`src/rtl/arbiter_pkg.sv`:
```
// Shared definitions for the common-bus arbiter.
//   arb_state_e : arbiter FSM states (IDLE, PROC, SNOOP, MEM)
//   idx_w()     : index width for an N-entry vector (never below 1 bit).
//                 PROC_W = idx_w(NUM_PROC), SNOOP_W = idx_w(NUM_SNOOP).
package arbiter_pkg;

  typedef enum logic [1:0] {
    IDLE  = 2'd0,
    PROC  = 2'd1,
    SNOOP = 2'd2,
    MEM   = 2'd3
  } arb_state_e;

  function automatic int unsigned idx_w(input int unsigned n);
    return (n > 1) ? $clog2(n) : 1;
  endfunction

endpackage

```
`src/rtl/req_order_fifo.sv`:
```
// Arrival-order queue of processor indices.
// Ports:
//   clk, rst          : clock, asynchronous active-low reset
//   push, push_data   : enqueue one index (ignored when full unless popping)
//   pop, pop_data     : dequeue head; pop_data shows the head combinationally
//   empty, full       : occupancy flags
//   count             : occupancy register
module req_order_fifo
  import arbiter_pkg::*;
#(
  parameter int unsigned Depth  = 8,
  parameter int unsigned Width  = 3,
  localparam int unsigned PtrW  = idx_w(Depth),
  localparam int unsigned CntW  = idx_w(Depth) + 1
) (
  input  logic             clk,
  input  logic             rst,
  input  logic             push,
  input  logic [Width-1:0] push_data,
  input  logic             pop,
  output logic [Width-1:0] pop_data,
  output logic             empty,
  output logic             full,
  output logic [CntW-1:0]  count
);

  logic [Width-1:0] mem_q [Depth];
  logic [PtrW-1:0]  wr_ptr_q, rd_ptr_q;
  logic [CntW-1:0]  count_q, count_d;
  logic             push_ok, pop_ok;

  assign empty    = (count_q == '0);
  assign full     = (count_q == CntW'(Depth));
  assign count    = count_q;
  assign pop_data = mem_q[rd_ptr_q];
  assign pop_ok   = pop & ~empty;
  // When full, a simultaneous pop frees the slot being written.
  assign push_ok  = push & (~full | pop_ok);

  always_comb begin
    count_d = count_q;
    unique case ({push_ok, pop_ok})
      2'b10:   count_d = count_q + 1'b1;
      2'b01:   count_d = count_q - 1'b1;
      default: count_d = count_q;
    endcase
  end

  always_ff @(posedge clk or negedge rst) begin
    if (!rst) begin
      wr_ptr_q <= '0;
      rd_ptr_q <= '0;
      count_q  <= '0;
    end else begin
      count_q <= count_d;
      if (push_ok) begin
        wr_ptr_q <= (wr_ptr_q == PtrW'(Depth - 1)) ? '0 : wr_ptr_q + 1'b1;
      end
      if (pop_ok) begin
        rd_ptr_q <= (rd_ptr_q == PtrW'(Depth - 1)) ? '0 : rd_ptr_q + 1'b1;
      end
    end
  end

  always_ff @(posedge clk) begin
    if (push_ok) begin
      mem_q[wr_ptr_q] <= push_data;
    end
  end

endmodule

```
`src/rtl/com_bus_arbiter.sv`:
```
// Common-bus arbiter: grants the bus to processors in request-arrival order and,
// within each tenure, at most one snoop response (snoop agent or memory).
// Ports:
//   clk, rst                     : clock, asynchronous active-low reset
//   proc_req / proc_gnt          : level processor requests / one-hot grant
//   snoop_req / snoop_gnt        : snoop-agent requests / one-hot grant
//   mem_snoop_req / mem_snoop_gnt: memory snoop request / grant
//   owner, busy                  : granted processor index, tenure active
//   q_count                      : order-queue occupancy
//   timeout_evt                  : one-cycle pulse on watchdog release
module com_bus_arbiter
  import arbiter_pkg::*;
#(
  parameter int unsigned NUM_PROC   = 8,
  parameter int unsigned NUM_SNOOP  = 4,
  parameter int unsigned MAX_HOLD   = 64,
  parameter int unsigned MEM_FIRST  = 0,
  localparam int unsigned PROC_W    = idx_w(NUM_PROC),
  localparam int unsigned SNOOP_W   = idx_w(NUM_SNOOP)
) (
  input  logic                 clk,
  input  logic                 rst,
  input  logic [NUM_PROC-1:0]  proc_req,
  output logic [NUM_PROC-1:0]  proc_gnt,
  input  logic [NUM_SNOOP-1:0] snoop_req,
  output logic [NUM_SNOOP-1:0] snoop_gnt,
  input  logic                 mem_snoop_req,
  output logic                 mem_snoop_gnt,
  output logic [PROC_W-1:0]    owner,
  output logic                 busy,
  output logic [PROC_W:0]      q_count,
  output logic                 timeout_evt
);

  localparam int unsigned CoreProcs = NUM_PROC / NUM_SNOOP;
  localparam int unsigned HoldW     = idx_w(MAX_HOLD + 1);
  localparam int unsigned HoldLast  = (MAX_HOLD > 0) ? MAX_HOLD - 1 : 0;

  arb_state_e           state_q, state_d;
  logic [NUM_PROC-1:0]  req_prev_q, pending_q, pending_d, cand;
  logic [NUM_PROC-1:0]  proc_gnt_q, proc_gnt_d;
  logic [NUM_SNOOP-1:0] snoop_gnt_q, snoop_gnt_d, eligible;
  logic                 mem_gnt_q, mem_gnt_d;
  logic [PROC_W-1:0]    owner_q, owner_d, push_idx, head;
  logic                 busy_q, busy_d, timeout_q, timeout_d;
  logic                 used_q, used_d;
  logic [SNOOP_W-1:0]   ptr_q, ptr_d, snoop_idx_q, snoop_idx_d, win_idx, owner_core;
  logic [HoldW-1:0]     hold_q, hold_d;
  logic                 push_valid, push, pop, fifo_empty, fifo_full;
  logic                 win_valid, grant_mem, expired;
  int unsigned          rr_idx;

  req_order_fifo #(
    .Depth (NUM_PROC),
    .Width (PROC_W)
  ) u_order_fifo (
    .clk       (clk),
    .rst       (rst),
    .push      (push),
    .push_data (push_idx),
    .pop       (pop),
    .pop_data  (head),
    .empty     (fifo_empty),
    .full      (fifo_full),
    .count     (q_count)
  );

  assign pop = (state_q == IDLE) & ~fifo_empty;

  // Rising edges join the pending set; the lowest pending index is queued each cycle.
  always_comb begin
    cand       = pending_q | (proc_req & ~req_prev_q);
    push_valid = 1'b0;
    push_idx   = '0;
    for (int i = NUM_PROC - 1; i >= 0; i--) begin
      if (cand[i]) begin
        push_valid = 1'b1;
        push_idx   = PROC_W'(i);
      end
    end
    push      = push_valid & (~fifo_full | pop);
    pending_d = cand;
    if (push) pending_d[push_idx] = 1'b0;
  end

  // Round-robin pick among snoop agents outside the owner's core.
  always_comb begin
    owner_core = SNOOP_W'(32'(owner_q) / CoreProcs);
    eligible   = snoop_req;
    eligible[owner_core] = 1'b0;
    win_valid  = 1'b0;
    win_idx    = '0;
    rr_idx     = 0;
    for (int i = 0; i < NUM_SNOOP; i++) begin
      rr_idx = int'(ptr_q) + i;
      if (rr_idx >= NUM_SNOOP) rr_idx = rr_idx - NUM_SNOOP;
      if (!win_valid && eligible[SNOOP_W'(rr_idx)]) begin
        win_valid = 1'b1;
        win_idx   = SNOOP_W'(rr_idx);
      end
    end
    grant_mem = mem_snoop_req & ((MEM_FIRST != 0) | ~win_valid);
    expired   = (MAX_HOLD != 0) && (hold_q == HoldW'(HoldLast));
  end

  always_comb begin
    state_d     = state_q;
    proc_gnt_d  = proc_gnt_q;
    snoop_gnt_d = snoop_gnt_q;
    mem_gnt_d   = mem_gnt_q;
    owner_d     = owner_q;
    busy_d      = busy_q;
    timeout_d   = 1'b0;
    used_d      = used_q;
    ptr_d       = ptr_q;
    snoop_idx_d = snoop_idx_q;
    hold_d      = hold_q;
    unique case (state_q)
      IDLE: begin
        // A withdrawn head is popped and dropped without a grant.
        if (pop && proc_req[head]) begin
          proc_gnt_d       = '0;
          proc_gnt_d[head] = 1'b1;
          owner_d          = head;
          busy_d           = 1'b1;
          used_d           = 1'b0;
          hold_d           = '0;
          state_d          = PROC;
        end
      end
      PROC: begin
        if (!proc_req[owner_q] || expired) begin
          proc_gnt_d = '0;
          busy_d     = 1'b0;
          timeout_d  = proc_req[owner_q];
          state_d    = IDLE;
        end else begin
          hold_d = hold_q + 1'b1;
          if (!used_q && grant_mem) begin
            mem_gnt_d = 1'b1;
            state_d   = MEM;
          end else if (!used_q && win_valid) begin
            snoop_gnt_d          = '0;
            snoop_gnt_d[win_idx] = 1'b1;
            snoop_idx_d          = win_idx;
            ptr_d   = (win_idx == SNOOP_W'(NUM_SNOOP - 1)) ? '0 : win_idx + 1'b1;
            state_d = SNOOP;
          end
        end
      end
      SNOOP: begin
        if (!snoop_req[snoop_idx_q]) begin
          snoop_gnt_d = '0;
          used_d      = 1'b1;
          state_d     = PROC;
        end
      end
      MEM: begin
        if (!mem_snoop_req) begin
          mem_gnt_d = 1'b0;
          used_d    = 1'b1;
          state_d   = PROC;
        end
      end
      default: state_d = IDLE;
    endcase
  end

  always_ff @(posedge clk or negedge rst) begin
    if (!rst) begin
      state_q     <= IDLE;
      req_prev_q  <= '0;
      pending_q   <= '0;
      proc_gnt_q  <= '0;
      snoop_gnt_q <= '0;
      mem_gnt_q   <= 1'b0;
      owner_q     <= '0;
      busy_q      <= 1'b0;
      timeout_q   <= 1'b0;
      used_q      <= 1'b0;
      ptr_q       <= '0;
      snoop_idx_q <= '0;
      hold_q      <= '0;
    end else begin
      state_q     <= state_d;
      req_prev_q  <= proc_req;
      pending_q   <= pending_d;
      proc_gnt_q  <= proc_gnt_d;
      snoop_gnt_q <= snoop_gnt_d;
      mem_gnt_q   <= mem_gnt_d;
      owner_q     <= owner_d;
      busy_q      <= busy_d;
      timeout_q   <= timeout_d;
      used_q      <= used_d;
      ptr_q       <= ptr_d;
      snoop_idx_q <= snoop_idx_d;
      hold_q      <= hold_d;
    end
  end

  assign proc_gnt      = proc_gnt_q;
  assign snoop_gnt     = snoop_gnt_q;
  assign mem_snoop_gnt = mem_gnt_q;
  assign owner         = owner_q;
  assign busy          = busy_q;
  assign timeout_evt   = timeout_q;

endmodule

```
`config.mk`:
```
export PLATFORM = ihp-sg13g2
export DESIGN_NAME = com_bus_arbiter
export DESIGN_NICKNAME = d
export VERILOG_FILES = /design/src/rtl/arbiter_pkg.sv /design/src/rtl/req_order_fifo.sv /design/src/rtl/com_bus_arbiter.sv
export SDC_FILE = /design/constraint.sdc
export NUM_CORES = 1
export LEC_CHECK = 0
export ABC_AREA = 1
export ABC_CLOCK_PERIOD_IN_PS = 2400
export BUFFER_PORTS_ARGS = -buffer_cell sg13g2_buf_2
export CAP_MARGIN = 20
export CORE_ASPECT_RATIO = 0.7
export CORE_MARGIN = 22
export CORE_UTILIZATION = 55
export CTS_CLUSTER_DIAMETER = 100
export DETAILED_ROUTE_END_ITERATION = 12
export PLACE_DENSITY = 0.74
export SLEW_MARGIN = 10
export SYNTH_ARGS = -nofsm -noshare
export SYNTH_HDL_FRONTEND = slang
export SYNTH_SLANG_ARGS = --single-unit
```
`constraint.sdc`:
```
create_clock -name clk -period 2.4 [get_ports clk]
set_input_delay 0.48 -clock clk [delete_from_list [all_inputs] [get_ports clk]]
set_output_delay 0.48 -clock clk [all_outputs]
set_load 0.02 [all_outputs]
```
==> flow_summary.yaml, run 1 <==
grt:
  grt_max_degree: 17
  grt_overflow: 0
  grt_pass1_vias: 3553
  track_usage: 0.0729
  antenna_found_initial: 0
  grt_pass1_wl_mm: 21.8
timing:
  slew_viol_final: 0
  grt_setup_unrepaired: "no"
  layout_min_cycle_time_ps: 2080
  drv_fanout: 1
  slew_headroom: 0.878
  post-route-period-util: 0.865
  fin_ws_ps: 325
  setup_violations: 0
  fin_tns_setup_ps: 0
  fin_skew_ps: 3.38
  worst_pin_slew_ps: 306
  hold_viol_final: 0
  fmax_ghz: 0.482
setup_path:
  required_ps: 2570
  worst-path-max-fanout: 8
  worstSetupPathType: "reg -> reg"
  end_kind: "flip-flop"
  cp_common_cell: "nand2_2"
  path_cells: "buf_1 -> nand2_2 -> inv_1 -> nand2_1 -> nand3_1 -> nand2_2 -> inv_2 -> nand2_2 -> nor2b_1 -> nor2_1 -> nand2_1 -> nand3_1 -> nand2_2 -> buf_1 -> buf_1 -> o21ai_1"
  slowest_delay_ps: 250
  cp_slowest_cell: "dfrbpq_1"
  crit_arrival_ps: 2240
  worst_setup_path_start_kind: "flip-flop"
cells_and_area:
  area_growth_pct: 16.4
  antenna_cells: 0
  nets: 612
  drive_gt1_frac: 0.130
  num-fill-cells: 657
floorplanning:
  rows: 25
  fp.dieH_um: 143
  die_w_um: 185
  die_area_mm2: 0.0265
  io_pins: 37
  taps: 0
  initial_core_util: 0.576
  coreArea_mm2: 0.0133
drt:
  wl_metal3_mm: 6.70
  drc: 0
  wl_metal2_mm: 6.48
  vias_per_cell: 5.71
  metal4_length_um: 333
  drt_iter0_drc: 206
  wl_per_cell_um: 22.2
  wl_mm: 13.5
  first_pass_iters: 4
  ant_nets: 0
  highest_layer: "Metal4"
  num_vias: 3478
cts:
  clock-sinks: 82
  post-cts-setup-buffer-count: 0
  cts_tree: "done"
  root_buffer: "buf_8"
  cts_hold_buf: 0
  clk_latency_ps: 290
  clockBufferDepth: 2
  cts_resized: 0
  htreeDepth: 4
  cts_buffers: 17
  clk_pin_slew_ps: 30
synth:
  postSynthAreaPerCell_um2: 15.0
  ys.flop_type: "dfrbpq_1"
  syn_area_mm2: 0.00769
  yosys_warnings: 1
  synthCells: 512
  ys_ff_latch: 82
  synthDistinctLibCells: 29
  synth-seq-area-share: 0.523
placement:
  gp_congestion: 0.508
  portBuffers: 36
  pre_cts_ws_ps: 377
  hpwl_mm: 10.4
run_status:
  run_status: "finished, violations left"
  violations: "fanout limit"
worst_hold_path:
  min_path_type: "reg -> reg"
pwr:
  power_uw: 6170
  power_leakage_uw: 0.328
  ir_drop_v: 0.00692
  power.density_mw_per_mm2: 690
job:
  maxCapViolCount: 0
==> cells in the final DEF, fill, tap and decap left out, types with 2 or more instances in the layout <==
cell type,Yosys,routed
inv_1,63,77
a21oi_1,40,40
tiehi,1,24
nor2_2,8,8
buf_2,0,36
nor2b_1,15,15
inv_2,6,6
and2_1,3,3
nor3_1,4,4
a22oi_1,4,4
buf_16,1,16
nor2_1,53,53
buf_1,5,19
nand2b_1,17,17
a21o_1,2,2
dfrbpq_1,82,82
mux2_1,4,4
nand2_2,9,9
xnor2_1,11,11
nand2_1,89,89
nand4_1,2,2
o21ai_1,47,47
nand3b_1,3,3
nand3_1,33,33
==> power breakdown <==
part / internal (uW) / switching, uW
sequential: 2540 / 207
combinational: 696 / 1250
clock: 1010 / 463
total: 4250 / 1920
==> metal layers <==
| metal | track usage | vias up |
|---|---|---|
| Metal1 | - | 1855 |
| Metal2 | 0.169 | 1552 |
| Metal3 | 0.126 | 71 |
| Metal4 | 0.00193 | 0 |
| Metal5 | 0 | - |
==> kinds of logic (layout without fill, tap and decap cells) <==
group | after synthesis | in the layout | share of synthesized area
xor gates and xnor gates | 11 | 11 | 0.0208
AOI/OAI and AO/OA | 93 | 93 | 0.112
and+or+nand+nor | 239 | 239 | 0.257
other | 1 | 24 | 0.000944
DFF | 82 | 82 | 0.523
buffers and inverters | 82 | 156 | 0.0772
muxes | 4 | 4 | 0.00944
==> final timing paths <==
| check | slack [ps] | end | depth (start not counted) | start |
|---|---|---|---|---|
| worst max-delay path | 320 | proc_gnt[2] | 16 | u_order_fifo.rd_ptr_q[0] |
| worst min-delay path | 270 | hold_q[6] | 2 | hold_q[6] |
| worst max register to register | 320 | proc_gnt[2] | 16 | u_order_fifo.rd_ptr_q[0] |
| worst min register to register | 270 | hold_q[6] | 2 | hold_q[6] |
| max in group asynchronous | 1480 | u_order_fifo.wr_ptr_q[1] | 3 | rst |
| min in group asynchronous | 390 | hold_q[1] | 1 | rst |
==> Yosys cell counts, types with 2 or more instances <==
cell       n  area (um^2)
nor2b_1   15          136
buf_4      3         43.5
nand2_1   89          646
a21oi_1   40          363
xnor2_1   11          160
nor2_2     8         87.1
o21ai_1   47          426
and2_1     3         27.2
nand2b_1  17          154
nor2_1    53          385
nand3b_1   3         38.1
inv_1     63          343
nand4_1    2         21.8
nand2_2    9         98.0
mux2_1     4         72.6
a21o_1     2         25.4
buf_1      5         36.3
a22oi_1    4         43.4
nand3_1   33          299
dfrbpq_1  82         4020
buf_8      3         70.8
nor3_1     4         36.3
inv_2      6         43.5
==> worst max-delay path, delay by kind of cell, from the launching register on <==
family                 cells  cell delay [ps]
AOI/OAI and AO/OA          1               90
buffers and inverters      5              690
DFF                        1              250
and+or+nand+nor           10              930
==> final cells by class <==
cell class	instances	area, um^2	share of cell area
Clock buffer	17	749	0.0838
Timing Repair Buffer	55	464	0.0519
Inverter	70	397	0.0444
Sequential cell	82	4020	0.449
Clock inverter	14	76.2	0.00852
Tie cell	24	174	0.0195
Multi-Input combinational cell	347	3070	0.343
==> metrics by stage <==
| stage | utilization | instance area [um^2] | hold WS, ps | instances |
|---|---|---|---|---|
| after floorplan | - | 7850 | 247 | 535 |
| after global placement | 0.609 | 8120 | 261 | 578 |
| after detailed placement | 0.609 | 8120 | 259 | 578 |
| after CTS | 0.671 | 8950 | 268 | 609 |
| after global routing | 0.671 | 8950 | 274 | 609 |
| final | 0.671 | 8950 | 266 | 609 |
==> sequential cells by signal (all words and copies together), names as in the netlist, 2 cells and up <==
| register | flops |
|---|---|
| u_order_fifo.rd_ptr_q | 3 |
| u_order_fifo.wr_ptr_q | 3 |
| state_q | 2 |
| proc_gnt | 8 |
| snoop_gnt | 4 |
| req_prev_q | 8 |
| ptr_q | 2 |
| hold_q | 7 |
| u_order_fifo.mem_q | 24 |
| owner | 3 |
| snoop_idx_q | 2 |
| pending_q | 8 |
| u_order_fifo.count | 4 |
No activity file was read; power rests on OpenSTA's default activity.
==> run 2: changes to the inputs <==
--- a/config.mk
+++ b/config.mk
@@ -5,7 +5,6 @@
 export SDC_FILE = /design/constraint.sdc
 export NUM_CORES = 1
 export LEC_CHECK = 0
-export ABC_AREA = 1
 export ABC_CLOCK_PERIOD_IN_PS = 2400
 export BUFFER_PORTS_ARGS = -buffer_cell sg13g2_buf_2
 export CAP_MARGIN = 20
==> constraint.sdc (replaced) <==
create_clock -name clk -period 2.4 [get_ports clk]
set_input_delay 0.12 -clock clk [delete_from_list [all_inputs] [get_ports clk]]
set_output_delay 0.12 -clock clk [all_outputs]
set_load 0.02 [all_outputs]
==> flow_summary.yaml, run 2 <==
run_status:
  run_status: "finished, violations left"
  violations: "fanout limit"
grt:
  grt_max_degree: 17
  grt_pass1_wl_mm: 20.3
  track_usage: 0.0670
  grt_pass1_vias: 3243
  antenna_found_initial: 0
  grt_overflow: 0
timing:
  post-route-period-util: 0.841
  fmax_ghz: 0.495
  fin_skew_ps: 10.7
  slew_headroom: 0.839
  worst_pin_slew_ps: 404
  fin_tns_setup_ps: 0
  slew_viol_final: 0
  drv_fanout: 1
  grt_setup_unrepaired: "no"
  setup_violations: 0
  hold_viol_final: 0
  layout_min_cycle_time_ps: 2020
setup_path:
  ff2ff_path_depth: 9
  ff2ff_setup_slack_ps: 380
  rr_startpoint: "u_order_fifo.rd_ptr_q[0]"
  end_kind: "flip-flop"
  required_ps: 2560
  worst-path-max-fanout: 8
  worst_setup_path_start_kind: "flip-flop"
  worstSetupPathType: "reg -> reg"
  crit_arrival_ps: 2180
  worstReg2RegEnd: "proc_gnt[1]"
floorplanning:
  io_pins: 37
  rows: 26
  die_w_um: 186
  coreArea_mm2: 0.0139
  taps: 0
  fp.dieH_um: 143
  initial_core_util: 0.556
  die_area_mm2: 0.0265
synth:
  ys.flop_type: "dfrbpq_1"
  synthTopCellsByCount: "dfrbpq_1 (82), nand2_1 (41), mux2_1 (36)"
  yosys_warnings: 1
  ys_ff_latch: 82
  synth_top_area_frac: 0.521
  postSynthAreaPerCell_um2: 18.4
  synthDistinctLibCells: 36
  synth-seq-area-share: 0.521
  yosys.area.top_type: "dfrbpq_1"
  syn_area_mm2: 0.00771
  ys_top_cells_by_area: "dfrbpq_1 (52%), mux2_1 (8.5%), mux4_1 (4.0%), o21ai_1 (3.9%), nand2_1 (3.9%)"
  synth_most_common_cell: "dfrbpq_1"
  synthCells: 420
cts:
  clk_latency_ps: 300
  cts_buffers: 17
  clk_pin_slew_ps: 30
  cts_resized: 0
  clock-sinks: 82
  root_buffer: "buf_8"
  cts_tree: "done"
  clockBufferDepth: 2
  htreeDepth: 4
drt:
  vias_per_cell: 6.02
  wl_mm: 12.7
  num_vias: 3107
  first_pass_iters: 4
  wl_per_cell_um: 24.5
  drt_iter0_drc: 200
  drc: 0
  ant_nets: 0
cells_and_area:
  multiInputGateArea_mm2: 0.00322
  mostFrequentLayoutCells: "dfrbpq_1 (82), nand2_1 (41), inv_1 (37), mux2_1 (36), buf_2 (36)"
  register_area_mm2: 0.00402
  layout_commonest_cell: "dfrbpq_1"
  num-fill-cells: 674
  nets: 519
  regMostFlops: "u_order_fifo.mem_q"
  stdcell_area_mm2: 0.00900
  largest_reg_flops: 24
  drive_gt1_frac: 0.114
  stdcell_count: 516
  antenna_cells: 0
  area_growth_pct: 16.7
placement:
  hpwl_mm: 9.74
  place_area_mm2: 0.00804
  portBuffers: 36
  gp_congestion: 0.491
  dp.cells: 477
worst_hold_path:
  holdPathStages: 3
  holdPathEnd: "mem_snoop_gnt"
  worstHoldStart: "mem_snoop_req"
  min_path_type: "in -> reg"
pwr:
  ir_drop_v: 0.00605
  power.density_mw_per_mm2: 670
  power_leakage_uw: 0.364
job:
  maxCapViolCount: 0
run 2: cell count changes after synthesis, moves of 8 or more:
| cell | delta |
|---|---|
| inv_1 | -40 |
| nor4_1 | +8 |
| nand2_2 | -8 |
| nor2_1 | -18 |
| mux2_1 | +32 |
| nand2_1 | -48 |
| a21oi_1 | -20 |
| o21ai_1 | -14 |
| nand3_1 | -26 |
| mux4_1 | +8 |
run 2: critical path, stage by stage, from the launching register on:
cell      delay (ps)
dfrbpq_1         330
mux4_1           310
nand2_1           70
and2_1           170
mux4_1           270
o21ai_1          230
buf_1            210
buf_1            180
nand2_1           80
o21ai_1           50
run 2: layout make-up:
class | count | area share
timing repair buffer | 68 | 0.0702
multi-input combinational | 288 | 0.358
inverter | 23 | 0.0139
sequential | 82 | 0.446
tie | 24 | 0.0194
clock inverter | 14 | 0.00847
clock buffer | 17 | 0.0833
run 2: what timing repair did:
action / 4_1_cts / 5_1_grt
hold buffers: 8 / 0
hold endpoints to repair: 8 / 0
setup buffers: 0 / 0
run 2: where the power goes:
part / internal (uW) / total [uW] / switching (uW)
Sequential: 2530 / 2800 / 275
Clock: 1010 / 1470 / 453
Combinational: 874 / 1750 / 880
run 2: how the worst max path moves through the flow:
stage                             startpoint           to  cells after the start
floorplan           u_order_fifo.rd_ptr_q[0]    hold_q[1]                     10
global placement    u_order_fifo.rd_ptr_q[0]  proc_gnt[0]                      9
detailed placement  u_order_fifo.rd_ptr_q[0]  proc_gnt[0]                      9
CTS                 u_order_fifo.rd_ptr_q[0]  proc_gnt[1]                      9
global route        u_order_fifo.rd_ptr_q[0]  proc_gnt[1]                      9
finish              u_order_fifo.rd_ptr_q[0]  proc_gnt[1]                      9
run 2: metrics by stage:
stage / worst slack [ps] / total power (uW) / utilization / hold WS, ps
final: 381 / 6030 / 0.649 / 21.5
after global placement: 519 / 4500 / 0.580 / 240
after global routing: 259 / 6310 / 0.649 / 23.1
after CTS: 395 / 6050 / 0.649 / 21.2
after floorplan: 954 / 4290 / - / 152
after detailed placement: 388 / 4560 / 0.580 / 240
run 2: logic make-up after synthesis:
family / synth area share
buffers and inverters: 0.0598
AOI/OAI and AO/OA: 0.0807
other: 0.000941
and+or+nand+nor: 0.196
DFF: 0.521
muxes: 0.124
xor gates and xnor gates: 0.0169
run 2: metal layers:
metal	GRT usage	part of all wire	routed length (um)	vias up
Metal4	0	0.014	172	0
Metal2	0.154	0.50	6330	1419
Metal3	0.118	0.49	6160	27
Metal1	-	-	-	1661
Metal5	0	0	0	-
==> run 3: changes to the inputs <==
--- a/config.mk
+++ b/config.mk
@@ -5,7 +5,7 @@
 export SDC_FILE = /design/constraint.sdc
 export NUM_CORES = 1
 export LEC_CHECK = 0
-export ABC_CLOCK_PERIOD_IN_PS = 2400
+export ABC_CLOCK_PERIOD_IN_PS = 2000
 export BUFFER_PORTS_ARGS = -buffer_cell sg13g2_buf_2
 export CAP_MARGIN = 20
 export CORE_ASPECT_RATIO = 0.7
==> constraint.sdc (replaced) <==
create_clock -name clk -period 2 [get_ports clk]
set_input_delay 0.1 -clock clk [delete_from_list [all_inputs] [get_ports clk]]
set_output_delay 0.1 -clock clk [all_outputs]
set_load 0.02 [all_outputs]
==> flow_summary.yaml, run 3 (same netlist as run 2, synthesis figures left out) <==
setup_path:
  end_kind: "flip-flop"
  ff2ff_setup_slack_ps: 200
  crit_family: "multiplexers"
  worstSetupPathType: "reg -> reg"
  cp-startpoint: "u_order_fifo.rd_ptr_q[2]"
  worst_setup_path_start_kind: "flip-flop"
  worst-path-max-fanout: 8
  cp_slowest_cell: "dfrbpq_1"
  rr_startpoint: "u_order_fifo.rd_ptr_q[2]"
  path_cells: "mux4_1 -> nand2_1 -> and2_1 -> mux4_1 -> o21ai_1 -> buf_1 -> buf_1 -> nand2_1 -> o21ai_1"
  crit_arrival_ps: 1950
  worstReg2RegEnd: "proc_gnt[0]"
  ff2ff_path_depth: 9
  crit_path_end: "proc_gnt[0]"
  critical_path_depth: 9
  required_ps: 2160
  cp_num_buf_inv: 2
  slowest_delay_ps: 310
run_status:
  run_status: "finished, violations left"
  violations: "fanout limit"
cts:
  htreeDepth: 4
  clock-sinks: 82
  clockBufferDepth: 2
  clk_latency_ps: 290
  root_buffer: "buf_8"
  cts_tree: "done"
  cts_buffers: 17
  clk_pin_slew_ps: 30
grt:
  grt_pass1_wl_mm: 20.7
  track_usage: 0.0693
  grt_overflow: 0
  grt_max_degree: 17
  antenna_found_initial: 0
  grt_pass1_vias: 3314
timing:
  fin_ws_ps: 204
  fmax_ghz: 0.557
  post-route-period-util: 0.898
  setup_violations: 0
  grt_setup_unrepaired: "no"
  drv_fanout: 1
  layout_min_cycle_time_ps: 1800
  hold_ws_ps: 26.3
  hold_viol_final: 0
  worst_pin_slew_ps: 340
  slew_viol_final: 0
  fin_tns_setup_ps: 0
  slew_headroom: 0.864
  fin_skew_ps: 5.93
cells_and_area:
  nets: 524
  layout_commonest_cell: "dfrbpq_1"
  largest_reg_flops: 24
  antenna_cells: 0
  num-fill-cells: 636
  regMostFlops: "u_order_fifo.mem_q"
  final_util: 0.652
  drive_gt1_frac: 0.113
  area_growth_pct: 17.3
  mostFrequentLayoutCells: "dfrbpq_1 (82), nand2_1 (41), inv_1 (37), mux2_1 (36), buf_2 (36)"
drt:
  ant_nets: 0
  vias_per_cell: 6.08
  num_vias: 3166
  wl_per_cell_um: 25.1
  drt_iter0_drc: 252
  first_pass_iters: 5
  drc: 0
  wl_mm: 13.1
floorplanning:
  coreArea_mm2: 0.0139
  die_area_mm2: 0.0265
  fp.dieH_um: 143
  rows: 26
  initial_core_util: 0.556
  io_pins: 37
  taps: 0
  die_w_um: 186
pwr:
  ir_drop_v: 0.0161
  power.density_mw_per_mm2: 801
  power_leakage_uw: 0.369
placement:
  hpwl_mm: 9.97
  portBuffers: 36
  gp_congestion: 0.491
  pre_cts_ws_ps: 222
worst_hold_path:
  min_path_type: "in -> async"
job:
  maxCapViolCount: 0
[run 3: worst min-delay path by stage]
stage / start / to / slack (ps) / cells after the start
global route: rst / snoop_gnt[3] / 10 / 1
CTS: rst / snoop_idx_q[1] / 10 / 1
global placement: proc_req[2] / req_prev_q[2] / 220 / 1
floorplan: proc_req[0] / req_prev_q[0] / 130 / 0
detailed placement: proc_req[4] / req_prev_q[4] / 220 / 1
finish: rst / snoop_idx_q[1] / 30 / 1
[run 3: cell type report]
cell class	instances	area [um^2]	share of cell area
clock buffers	17	749	0.0829
clock inverters	14	76.2	0.00843
inverters	23	125	0.0138
multi-input cells	288	3220	0.357
flip-flops and latches	82	4020	0.444
tie cells	24	174	0.0193
repair buffers	73	677	0.0748
[run 3: timing repair]
action | CTS | global route
hold buffers | 9 | 0
setup buffers | 0 | 0
setup endpoints to repair | 0 | 0
endpoints found under the hold margin | 9 | 0
gates resized for setup | 0 | 0
[run 3: power breakdown]
| part | switching, uW | total (uW) | internal [uW] |
|---|---|---|---|
| Clock | 543 | 1760 | 1220 |
| Sequential | 316 | 3350 | 3040 |
| Combinational | 1080 | 2130 | 1050 |
| Total | 1940 | 7240 | 5300 |
[run 3: metrics by stage]
stage | instances | total power, uW | area (um^2)
finish | 521 | 7240 | 9040
floorplan | 443 | 5150 | 7880
global placement | 481 | 5410 | 8070
global route | 521 | 7580 | 9040
detailed placement | 481 | 5470 | 8070
CTS | 521 | 7270 | 9040
[run 3: per-layer routing]
layer,up-vias,GRT usage,wire [um],share of wire
Metal1,1675,-,-,-
Metal2,1444,0.163,6610,0.51
Metal3,47,0.119,6290,0.48
Metal4,0,0,170,0.013
Metal5,-,0,0,0
